`src/rtl/pkg_seq_det.sv`:
```
// Shared definitions for the 101011 sequence-detector slice: FSM states,
// default word width and the detected pattern.
package pkg_seq_det;

  typedef enum logic {
    IDLE  = 1'b0,
    SHIFT = 1'b1
  } state_e;

  localparam int DEFAULT_WIDTH = 8;

  // Oldest bit is the MSB: the detector fires after seeing 1,0,1,0,1,1.
  localparam logic [5:0] SEQ_PATTERN = 6'b101011;

endpackage

```
`src/rtl/piso_hold_buf.sv`:
```
// One-entry hold register that parks the next word while the current one
// is still being shifted out.
module piso_hold_buf
  import pkg_seq_det::*;
#(
  parameter int WIDTH = DEFAULT_WIDTH
) (
  input  logic             clk,
  input  logic             rst_n,
  input  logic             push,
  input  logic             pop,
  input  logic [WIDTH-1:0] din,
  output logic [WIDTH-1:0] dout,
  output logic             full
);

  logic             full_q, full_d;
  logic [WIDTH-1:0] data_q, data_d;

  always_comb begin
    full_d = full_q;
    data_d = data_q;
    if (push) begin
      data_d = din;
      full_d = 1'b1;
    end else if (pop) begin
      full_d = 1'b0;
    end
  end

  always_ff @(posedge clk or negedge rst_n) begin
    if (!rst_n) begin
      full_q <= 1'b0;
    end else begin
      full_q <= full_d;
    end
  end

  // NOTE: the data register is deliberately left without reset; full_q
  // qualifies it, so its contents are never observed while stale.
  always_ff @(posedge clk) begin
    data_q <= data_d;
  end

  assign dout = data_q;
  assign full = full_q;

endmodule

```
`src/rtl/piso_bit_source.sv`:
```
// Parallel-in/serial-out bit source feeding the sequence detector's x input,
// with a one-word hold buffer so consecutive words stream without gaps.
module piso_bit_source
  import pkg_seq_det::*;
#(
  parameter int WIDTH     = DEFAULT_WIDTH,
  parameter bit MSB_FIRST = 1'b1,
  parameter bit IDLE_BIT  = 1'b0
) (
  input  logic             clk,
  input  logic             rst_n,
  input  logic [WIDTH-1:0] din,
  input  logic             din_valid,
  output logic             din_ready,
  output logic             x_out,
  output logic             x_valid,
  output logic             word_done,
  output logic             busy
);

  localparam int            CW       = $clog2(WIDTH);
  localparam logic [CW-1:0] LAST_IDX = CW'(WIDTH - 1);

  state_e           state_q, state_d;
  logic [WIDTH-1:0] shreg_q, shreg_d;
  logic [CW-1:0]    bitcnt_q, bitcnt_d;

  logic             hold_push, hold_pop, hold_full;
  logic [WIDTH-1:0] hold_dout;
  logic             xfer, last_bit, cur_bit;
  logic [WIDTH-1:0] shreg_shifted;

  piso_hold_buf #(.WIDTH(WIDTH)) u_hold (
    .clk   (clk),
    .rst_n (rst_n),
    .push  (hold_push),
    .pop   (hold_pop),
    .din   (din),
    .dout  (hold_dout),
    .full  (hold_full)
  );

  // Ready depends on registered state only, never on din_valid.
  assign din_ready = !hold_full;
  assign xfer      = din_valid && din_ready;
  assign last_bit  = (state_q == SHIFT) && (bitcnt_q == LAST_IDX);

  assign cur_bit       = MSB_FIRST ? shreg_q[WIDTH-1] : shreg_q[0];
  assign shreg_shifted = MSB_FIRST ? {shreg_q[WIDTH-2:0], 1'b0}
                                   : {1'b0, shreg_q[WIDTH-1:1]};

  // NOTE: every signal gets a default before the case so no path leaves
  // one unassigned, which would otherwise infer a latch.
  always_comb begin
    state_d   = state_q;
    shreg_d   = shreg_q;
    bitcnt_d  = bitcnt_q;
    hold_push = 1'b0;
    hold_pop  = 1'b0;

    unique case (state_q)
      IDLE: begin
        if (xfer) begin
          shreg_d  = din;
          bitcnt_d = '0;
          state_d  = SHIFT;
        end
      end
      SHIFT: begin
        if (!last_bit) begin
          shreg_d   = shreg_shifted;
          bitcnt_d  = bitcnt_q + 1'b1;
          hold_push = xfer;
        end else if (hold_full) begin
          shreg_d  = hold_dout;
          hold_pop = 1'b1;
          bitcnt_d = '0;
        end else if (xfer) begin
          // Bypass: the word goes straight into the shifter, skipping the hold.
          shreg_d  = din;
          bitcnt_d = '0;
        end else begin
          shreg_d  = '0;
          bitcnt_d = '0;
          state_d  = IDLE;
        end
      end
      default: state_d = IDLE;
    endcase
  end

  // NOTE: sequential state uses non-blocking assignments so every flop
  // samples the pre-edge value of the others.
  always_ff @(posedge clk or negedge rst_n) begin
    if (!rst_n) begin
      state_q  <= IDLE;
      shreg_q  <= '0;
      bitcnt_q <= '0;
    end else begin
      state_q  <= state_d;
      shreg_q  <= shreg_d;
      bitcnt_q <= bitcnt_d;
    end
  end

  assign x_valid   = (state_q == SHIFT);
  assign x_out     = x_valid ? cur_bit : IDLE_BIT;
  assign word_done = x_valid && (bitcnt_q == LAST_IDX);
  assign busy      = x_valid || hold_full;

endmodule

```
`config.mk`:
```
export PLATFORM = ihp-sg13g2
export DESIGN_NAME = piso_bit_source
export DESIGN_NICKNAME = d
export VERILOG_FILES = /design/src/rtl/pkg_seq_det.sv /design/src/rtl/piso_hold_buf.sv /design/src/rtl/piso_bit_source.sv
export SDC_FILE = /design/constraint.sdc
export NUM_CORES = 1
export LEC_CHECK = 0
export BUFFER_PORTS_ARGS = -buffer_cell sg13g2_buf_2
export CORE_AREA = 24 24 87 90
export DETAILED_ROUTE_END_ITERATION = 10
export DIE_AREA = 0 0 111 114
export HOLD_SLACK_MARGIN = 0.02
export PLACE_DENSITY_LB_ADDON = 0.12
export SYNTH_ARGS = -nofsm -noshare
export SYNTH_HDL_FRONTEND = slang
export SYNTH_SLANG_ARGS = --single-unit
```
`constraint.sdc`:
```
create_clock -name clk -period 1.1 [get_ports clk]
set_input_delay 0.165 -clock clk [delete_from_list [all_inputs] [get_ports clk]]
set_output_delay 0.165 -clock clk [all_outputs]
set_load 0.005 [all_outputs]
```
---- Yosys cells after proc, flatten, opt, wreduce, memory -nomap -nowiden ----
Index checks and enable logic that the tools add are counted.
storage, ports and cells
  register bits after elaboration ......... 21
  latch bits .............................. 0
  bits in writable memories ............... 0
  memory bits (read-only) ................. 0
  word-level logic and storage cells ...... 34
  memories ................................ 0
cells by class
  $add $sub $neg .......................... 1
  multiply operators ...................... 0
  divide/modulo/power cells ............... 0
  $lt $le $gt $ge ......................... 0
  equality and inequality tests ........... 2
  shifts and indexed selects .............. 0
  mux-type cells .......................... 20
  bitwise gates (word level) .............. 1
  reductions and logical operators ........ 5
operators by type and width
  cell                 count
  $mux 8               4
  $pmux 8 s2           1
  $mux 1               11
  $mux 3               2
  $pmux 3 s2           1
  $add 3x1->3 const B  1
  $eq 3x3->1 const B   1
  $logic_and 1x1->1    2
  $ne 2x2->1 const B   1
  $pmux 1 s2           1
  $reduce_bool 2->1    1
  $logic_not 1->1      1
  $logic_or 1x1->1     1
  $not 1->1            1

---- Depth between registers and ports, before layout ----
Gate-level depths: netlist of the first run.
  depth in word-level cells ............... 6
  depth in mapped cells ................... 6
  gate-level depth less buffers ........... 4

---- Hierarchy ----
Synthesis of the first run repeated with hierarchy kept, for this count alone.
second synthesis, totals
  cells, all modules ...................... 90
  area, all modules ....................... 1,807.1 um^2
by module, submodules not included
  module           instances  cells each  area each (um^2)
  piso_bit_source  1          69          1,150.3
  piso_hold_buf    1          21          656.8

---- Worst setup path before layout of the first run ----
No wires, ideal clock.
  kind .................................... reg2reg
  from .................................... register state_q, in the netlist x_valid
  to ...................................... register u_hold.data_q[0], in the netlist u_hold.dout[0]
  setup time .............................. 0.122 ns
  arrival ................................. 0.836 ns
  required time ........................... 0.978 ns
  setup slack ............................. 0.142 ns
  cell stages (with the launch flop) ...... 7
  path buffers ............................ 3
  period minus slack after synthesis ...... 0.958 ns
  cells stage by stage .................... dfrbpq_1 > buf_16 > and2_1 > buf_4 > nor2b_2 > buf_8 > mux2_1
between the ends
  longest elaborated chain between the ends .. 3
RTL lines
  what                    line                    text
  start, declared         piso_bit_source.sv:24   state_e state_q, state_d;
  start signal, assigned  piso_bit_source.sv:100  state_q <= state_d;
  $logic_and 1x1->1       piso_bit_source.sv:46   assign last_bit = (state_q == SHIFT) && (bitcnt_q == LAST_IDX);
  $mux 1                  piso_bit_source.sv:70   if (!last_bit) begin
  $mux 1 (*)              piso_bit_source.sv:61   unique case (state_q)
  end signal, assigned    piso_hold_buf.sv:42     data_q <= data_d;
  end, declared           piso_hold_buf.sv:18     logic [WIDTH-1:0] data_q, data_d;
Mark *: on every way between the ends. The rest lies on a longest branch, timed or not.
A chain may end at the register's enable or synchronous reset.

---- Worst setup path in the final report of the first run ----
  from .................................... register bitcnt_q[2]
  to ...................................... register shreg_q[6]
between the ends
  longest elaborated chain between the ends .. 4
RTL lines
  what                    line                    text
  start, declared         piso_bit_source.sv:26   logic [CW-1:0] bitcnt_q, bitcnt_d;
  start signal, assigned  piso_bit_source.sv:102  bitcnt_q <= bitcnt_d;
  $eq 3x3->1              piso_bit_source.sv:46
  $logic_and 1x1->1       piso_bit_source.sv:46
  $mux 8                  piso_bit_source.sv:70
  $pmux 8 s2              piso_bit_source.sv:61
  end signal, assigned    piso_bit_source.sv:101  shreg_q <= shreg_d;
  end, declared           piso_bit_source.sv:25   logic [WIDTH-1:0] shreg_q, shreg_d;
No other way between the ends.

==> flow_metrics.tcl, run 1 <==
set metrics [dict create \
    status "complete, no violations" \
    hold_buffers 0 \
    drv_slew 0 \
    fp.dieH_um 114 \
    grt_pass1_vias 824 \
    cts.sinks 21 \
    taps 0 \
    fillers 224 \
    syn_area_per_cell_um2 20.0 \
    cts_max_path_buffers 2 \
    clk_latency_ns 0.19 \
    nNetsFinal 139 \
    p_leak_nw 116 \
    ios 16 \
    start_util 0.483 \
    tns_ns 0 \
    required_ns 1.17 \
    wirelength_um 3230 \
    track_usage 0.0376 \
    hold_ws_ns 0.141 \
    clk_pin_slew_ns 0.07 \
    hold_depth 3 \
    port_buffers 15 \
    ant_nets 0 \
    worstSetupPathType "register to register" \
    num_vias 763 \
    grt_pass1_wl_um 5080 \
    coreArea_um2 3800 \
    drtPass1Iterations 3 \
    n_antenna_cell 0 \
    p_per_area_nw_per_um2 1440 \
    grt_max_degree 9 \
    wire_per_inst_um 25.0 \
    num_rows 16 \
    die_x_um 111 \
    crit_fanout 5 \
    rr_worst_depth 5 \
    viasPerCell 5.91 \
    globalRouteOverflowTotal 0 \
    fp.dieArea_um2 12700 \
    fmax_mhz 952 \
    dpl_cell_area_um2 1980 \
    drtIter0Drc 31 \
    hpwl_um 2370 \
    setup_violations 0 \
    drive_gt1_frac 0.186 \
    hold_violations 0 \
    ys_seq_elements 21 \
    drc 0 \
    syn_area_um2 1840 \
    syn_inst 92 \
    hold_class "input pin to register" \
    ir_drop_v 0.0128 \
    max_slew_margin 0.919 \
    final_area_um2 2070 \
    synthDistinctLibCells 24 \
    drv_cap 0 \
    place_congestion 0.509 \
    crit_path_end_kind "register" \
    worstMarginPinSlew_ns 0.202 \
    drv_fanout 0 \
    worstPathArrival_ns 1.12 \
    cts_tree "built" \
    areaGrowthSynthToFinish_pct 12.8 \
    synth_flop_cell "dfrbpq_1" \
    final.min_clock_period_ns 1.05 \
    skew_ns 0.00583 \
    synthesis.yosys.warnings 1 \
    clock-root-buffer "buf_2" \
    h-tree-depth 2 \
    cp-start-kind "register" \
    yosysSeqAreaShare 0.560 \
    numCtsBuffers 5 \
    finalCritPeriodShare 0.955 \
    antenna_found_initial 0 \
]
==> kinds of logic after synthesis <==
| family | synth area share |
|---|---|
| XOR/XNOR | 0.0158 |
| AND/OR/NAND/NOR | 0.103 |
| AO/OA/AOI/OAI | 0.131 |
| multiplexers | 0.0889 |
| buffers and inverters | 0.0969 |
| flip-flops | 0.560 |
| other | 0.00395 |
==> through the flow <==
| stage | total power (W) | worst slack (ns) | util | cells |
|---|---|---|---|---|
| final | 0.00298 | 0.0498 | 0.545 | 129 |
| after global routing | 0.00317 | -0.000916 | 0.545 | 129 |
| after CTS | 0.00296 | 0.0128 | 0.538 | 126 |
| after detailed placement | 0.00269 | 0.0491 | 0.522 | 118 |
| after global placement | 0.00265 | 0.107 | 0.522 | 118 |
| after floorplan | 0.00251 | 0.142 | - | 99 |
==> path summary, 6_finish.rpt <==
check | from | end | slack, ns
worst max-delay path | bitcnt_q[2] | shreg_q[6] | 0.05
worst min-delay path | din[7] | shreg_q[7] | 0.14
worst max register to register | bitcnt_q[2] | shreg_q[6] | 0.05
worst min register to register | shreg_q[0] | shreg_q[0] | 0.30
max in group asynchronous | rst_n | shreg_q[4] | 0.60
min in group asynchronous | rst_n | shreg_q[2] | 0.23
==> Yosys cell counts (2+ instances only) <==
| cell type | n | area [um^2] |
|---|---|---|
| nand2_1 | 9 | 65.3 |
| or2_1 | 2 | 18.1 |
| mux2_1 | 9 | 163 |
| dfrbpq_1 | 21 | 1030 |
| a22oi_1 | 9 | 97.6 |
| inv_1 | 11 | 59.9 |
| buf_2 | 3 | 27.2 |
| and2_1 | 3 | 27.2 |
| o21ai_1 | 2 | 18.1 |
| a221oi_1 | 8 | 116 |
| and3_1 | 2 | 25.4 |
==> sequential cells by signal, summed over array words and instances (netlist names) <==
signal / cells
bitcnt_q: 3
shreg_q: 8
u_hold.dout: 8
u_hold.full: 1
x_valid: 1
==> cell usage in the layout (no fill, tap or decap) <==
cell type and n:
nor2b_1 1, nand2b_2 1, nor2_1 1, or2_1 2, and3_1 2, buf_1 13, buf_2 21, a221oi_1 8
nor2b_2 1, a21oi_1 1, mux2_1 9, nand3_1 1, a22oi_1 9, xnor2_1 1, o21ai_1 2, nand2_1 9
dfrbpq_1 21, tiehi 8, inv_1 14, and2_2 1, and2_1 2, xor2_1 1
==> power by group <==
part | switching (W) | total [W] | internal (W)
logic | 0.000468 | 0.000983 | 0.000515
clock network | 0.000168 | 0.000267 | 0.0000992
registers | 0.000151 | 0.00173 | 0.00158
total | 0.000787 | 0.00298 | 0.00219
==> worst max-delay path, stage by stage, from the launching register on <==
cell and delay [ns]:
dfrbpq_1 0.23, nand3_1 0.15, and2_2 0.15, buf_1 0.11
a221oi_1 0.18, a22oi_1 0.10
==> metal layers <==
| metal | share of wire | GRT usage | vias to the layer above | wire (um) |
|---|---|---|---|---|
| Metal2 | 0.51 | 0.0891 | 352 | 1640 |
| Metal1 | - | - | 398 | - |
| Metal3 | 0.47 | 0.0622 | 13 | 1510 |
| Metal5 | 0 | 0 | - | 0 |
| Metal4 | 0.022 | 0.00309 | 0 | 72 |
==> timing repair <==
item / in CTS / in global routing
setup endpoints to repair: 0 / 5
setup buffers: 0 / 3
gates resized for setup: 0 / 2
==> cell type report <==
cell class	instances	area, um^2	share of cell area
tie cells	8	58.1	0.0280
clock buffers	5	45.4	0.0219
flip-flops and latches	21	1030	0.496
repair buffers	29	240	0.116
inverters	11	59.9	0.0289
clock inverters	3	16.3	0.00788
multi-input cells	52	624	0.301
(Power assumes the default switching activity.)
==> run 2: changes to the inputs <==
GPL_TIMING_DRIVEN = 0   (was default)
==> run 2 against run 1 <==
- power rose by 7.1%
- first-iteration DRC count up 42%
- sequential share of layout area shrank 2.6 points
- sequential power is essentially flat
- register-to-register slack gained 0.02 ns
- critical path depth is 1 higher
- die area unchanged
- global-route usage up 0.12 points
- clock-buffer cell count did not move
- cell area up 6.5%
- sequential cell count unchanged
- clock skew fell by 0.0031 ns
==> flow_metrics.tcl, run 2 (synthesis gave the netlist of run 1 again) <==
set metrics [dict create \
    status "complete, no violations" \
    fillers 207 \
    drv_fanout 0 \
    antenna_found_initial 0 \
    p_per_area_nw_per_um2 1450 \
    worstPathArrival_ns 1.11 \
    required_ns 1.18 \
    h-tree-depth 2 \
    finalCritPeriodShare 0.939 \
    nNetsFinal 143 \
    worstSetupPathType "register to register" \
    cp_slowest_cell "dfrbpq_2" \
    grt_pass1_wl_um 5130 \
    crit_path_end_kind "register" \
    num_rows 16 \
    cts_max_path_buffers 2 \
    drive_gt1_frac 0.271 \
    wirelength_um 3210 \
    drv_cap 0 \
    grt_max_degree 9 \
    p_leak_nw 113 \
    max_slew_margin 0.905 \
    power_w 0.00319 \
    areaGrowthSynthToFinish_pct 20.2 \
    hold_violations 0 \
    wl_metal2_um 1650 \
    final_common_cell "buf_2" \
    cts.sinks 21 \
    hold_class "input pin to register" \
    hold_buffers 0 \
    place_congestion 0.507 \
    drtIter0Drc 44 \
    hpwl_um 2270 \
    wl_metal3_um 1540 \
    seqCellArea_um2 1040 \
    wire_per_inst_um 24.2 \
    port_buffers 15 \
    wl_metal4_um 23 \
    taps 0 \
    clk_latency_ns 0.20 \
    hold_ws_ns 0.137 \
    coreArea_um2 3800 \
    clk_pin_slew_ns 0.07 \
    cts_tree "built" \
    num_vias 787 \
    numCtsBuffers 5 \
    tns_ns 0 \
    path_cells "nand3_1 > and2_1 > buf_8 > buf_2 > a221oi_1 > a22oi_1" \
    worstMarginPinSlew_ns 0.239 \
    ir_drop_v 0.00525 \
    clock-root-buffer "buf_2" \
    crit_fanout 7 \
    ios 16 \
    max_stage_delay_ns 0.22 \
    final.min_clock_period_ns 1.03 \
    grt_pass1_vias 812 \
    multiInputGateArea_um2 622 \
    setup_violations 0 \
    drtPass1Iterations 4 \
    start_util 0.483 \
    globalRouteOverflowTotal 0 \
    fp.dieH_um 114 \
    cp-start-kind "register" \
    drv_slew 0 \
    n_antenna_cell 0 \
    viasPerCell 5.92 \
    track_usage 0.0389 \
    ant_nets 0 \
    fp.dieArea_um2 12700 \
    fmax_mhz 968 \
    skew_ns 0.00273 \
    die_x_um 111 \
    drc 0 \
    layout_common_cells "buf_2 (22), dfrbpq_1 (16), inv_1 (14)" \
]
run 2: cell types whose count changed in the layout (fill, tap and decap cells not counted):
| cell | previous run | this run |
|---|---|---|
| buf_8 | 0 | 5 |
| dfrbpq_1 | 21 | 16 |
| dfrbpq_2 | 0 | 5 |
| buf_1 | 13 | 9 |
| buf_4 | 0 | 2 |
| and2_1 | 2 | 3 |
| and2_2 | 1 | 0 |
| buf_2 | 21 | 22 |
run 2: cell type report:
class / instances / share of cell area
Multi-Input combinational cell: 52 / 0.282
Tie cell: 8 / 0.0263
Clock inverter: 3 / 0.00740
Sequential cell: 21 / 0.470
Clock buffer: 5 / 0.0206
Inverter: 11 / 0.0271
Timing Repair Buffer: 28 / 0.131
Buffer: 5 / 0.0354
run 2: final timing paths:
check,startpoint,endpoint,slack [ns],cells past startpoint
setup / recovery,bitcnt_q[2],shreg_q[6],0.07,6
hold / removal,din[6],shreg_q[6],0.14,3
setup reg to reg,bitcnt_q[2],shreg_q[6],0.07,6
hold reg to reg,shreg_q[0],shreg_q[0],0.31,2
max in group asynchronous,rst_n,shreg_q[5],0.68,2
min in group asynchronous,rst_n,bitcnt_q[2],0.31,2
run 2: repair_timing:
action,in CTS,in global routing
cloned,0,0
endpoints found under the setup margin,20,17
pin swaps,0,5
setup buffers,1,6
resized for setup,14,6
endpoints found under the hold margin,0,0
run 2: metal layers:
layer	global-route usage	part of all wire
Metal2	0.0937	0.51
Metal3	0.0654	0.48
Metal4	0	0.0072
Metal5	0	0
run 2: stage by stage:
step	worst slack, ns	instances	utilization	instance area, um^2
global route	-0.0139	133	0.580	2210
CTS	0.00298	129	0.578	2200
finish	0.0672	133	0.580	2210
detailed placement	-0.338	120	0.543	2070
floorplan	0.142	99	-	1890
global placement	0.0782	114	0.532	2020
run 2: where the power goes:
group / total [W] / internal, W / switching (W)
logic: 0.00118 / 0.000683 / 0.000497
clock network: 0.000269 / 0.0000991 / 0.000170
registers: 0.00174 / 0.00159 / 0.000147
total: 0.00319 / 0.00238 / 0.000814
run 2: critical path, delay by kind of cell, from the launching register on:
family | cells | cell delay, ns
compound gates | 2 | 0.25
buf+inv | 2 | 0.19
flops | 1 | 0.22
simple gates | 2 | 0.25
==> run 3: changes to the inputs <==
CELL_PAD_IN_SITES_DETAIL_PLACEMENT = 1   (was default)
CELL_PAD_IN_SITES_GLOBAL_PLACEMENT = 2   (was default)
CORE_AREA = default   (was 24 24 87 90)
CORE_MARGIN = 24   (was default)
CORE_UTILIZATION = 39   (was default)
DIE_AREA = default   (was 0 0 111 114)
==> run 3 against run 2 <==
- worst hold slack got worse by 0.0018 ns
- fmax increased by 1.1%
- die area up 7.5%
- clock power is 2% higher
- via count decreased by 3.9%
- utilization is 6.8 points lower
- sequential power barely moved
- largest power group unchanged
==> flow_metrics.tcl, run 3 (synthesis gave the netlist of run 1 again) <==
set metrics [dict create \
    status "complete, no violations" \
    rrSetupSlack_ns 0.08 \
    hp-start "din[7]" \
    ios 16 \
    fp.dieArea_um2 13600 \
    tns_ns 0 \
    crit_path_end_kind "register" \
    drv_slew 0 \
    grt_max_degree 9 \
    worstMarginPinSlew_ns 0.248 \
    clock-root-buffer "buf_2" \
    hold_class "input pin to register" \
    globalRouteOverflowTotal 0 \
    drtPass1Iterations 4 \
    hpwl_um 2410 \
    fmax_mhz 978 \
    numCtsBuffers 5 \
    start_util 0.419 \
    cts.sinks 21 \
    h-tree-depth 2 \
    hold_violations 0 \
    num_rows 17 \
    dp.cells 120 \
    layout.cells.non_filler 133 \
    r2r_end "u_hold.dout[0]" \
    drv_fanout 0 \
    track_usage 0.0362 \
    fp.dieH_um 117 \
    max_slew_margin 0.901 \
    drc 0 \
    num_vias 756 \
    cts_tree "built" \
    grt_pass1_vias 850 \
    antenna_found_initial 0 \
    p_leak_nw 135 \
    n_antenna_cell 0 \
    drv_cap 0 \
    hold_depth 3 \
    worstPathArrival_ns 1.11 \
    coreArea_um2 4380 \
    wire_per_inst_um 24.7 \
    p_per_area_nw_per_um2 1430 \
    finalCritPeriodShare 0.929 \
    power_w 0.00322 \
    required_ns 1.19 \
    clk_pin_slew_ns 0.07 \
    drive_gt1_frac 0.278 \
    rsz0062_at_grt "false" \
    viasPerCell 5.68 \
    r2r-start "x_valid" \
    ir_drop_v 0.00953 \
    final.min_clock_period_ns 1.02 \
    port_buffers 15 \
    die_x_um 117 \
    cts_max_path_buffers 2 \
    layout_common_cells "buf_2 (23), dfrbpq_1 (17), inv_1 (14)" \
    areaGrowthSynthToFinish_pct 22.2 \
    final_common_cell "buf_2" \
    hold_buffers 0 \
    crit_fanout 8 \
    hold_ws_ns 0.135 \
    ant_nets 0 \
    grt_pass1_wl_um 5440 \
    taps 0 \
    skew_ns 0.00396 \
    hold_end "shreg_q[7]" \
    nNetsFinal 143 \
    fillers 295 \
    clk_latency_ns 0.20 \
    rr_worst_depth 7 \
    drtIter0Drc 12 \
    place_congestion 0.493 \
    cp-start-kind "register" \
    wirelength_um 3280 \
    setup_violations 0 \
    worstSetupPathType "register to register" \
]
## run 3: cell types whose count changed in the layout (fill, tap and decap cells not counted)
cell      delta
dfrbpq_1     +1
dfrbpq_2     -1
buf_1        -2
buf_2        +1
buf_16       +1
## run 3: cell type report
cell class / count / area [um^2] / share of cell area
tie: 8 / 58.1 / 0.0259
clock buffer: 5 / 45.4 / 0.0202
buffer: 6 / 103 / 0.0461
clock inverter: 3 / 16.3 / 0.00728
multi-input combinational: 52 / 622 / 0.277
timing repair buffer: 27 / 303 / 0.135
sequential: 21 / 1040 / 0.462
inverter: 11 / 59.9 / 0.0267
## run 3: how the worst max path moves through the flow
stage / from / to / slack (ns) / cells past startpoint
2_1_floorplan: x_valid / u_hold.dout[0] / 0.14 / 6
3_3_place_gp: bitcnt_q[0] / shreg_q[0] / 0.07 / 5
3_5_place_dp: x_valid / u_hold.dout[0] / -0.37 / 8
4_1_cts: u_hold.full / bitcnt_q[1] / 0.004 / 8
5_1_grt: bitcnt_q[2] / shreg_q[5] / 0.007 / 6
6_report: x_valid / u_hold.dout[0] / 0.08 / 7
## run 3: layer usage
layer / GRT usage / vias to the layer above / wire length, um
Metal1: - / 409 / -
Metal2: 0.0874 / 341 / 1700
Metal3: 0.0606 / 6 / 1570
Metal4: 0 / 0 / 11
Metal5: 0 / - / 0
## run 3: power breakdown
group          internal, W  total (W)  switching [W]
clock network    0.0000992   0.000274       0.000174
registers          0.00159    0.00174       0.000152
logic             0.000721    0.00120       0.000483
## run 3: worst max-delay path: stages (launching register included)
cell and delay (ns):
dfrbpq_2 0.23, buf_8 0.09, and2_1 0.10, buf_8 0.08, nor2b_2 0.10, buf_8 0.09, buf_16 0.07, mux2_1 0.15
## run 3: through the flow
step	util	instance area [um^2]	setup slack [ns]
final	0.512	2240	0.0779
after global routing	0.512	2240	0.00676
after CTS	0.510	2230	0.00405
after detailed placement	0.472	2070	-0.367
after global placement	0.462	2020	0.0683
after floorplan	-	1890	0.142
## run 3: timing repair
item	in CTS	in global routing
setup endpoints to repair	20	19
hold endpoints to repair	0	0
resized for setup	15	6
pin swaps	1	1
cloned	0	0
setup buffers	3	3
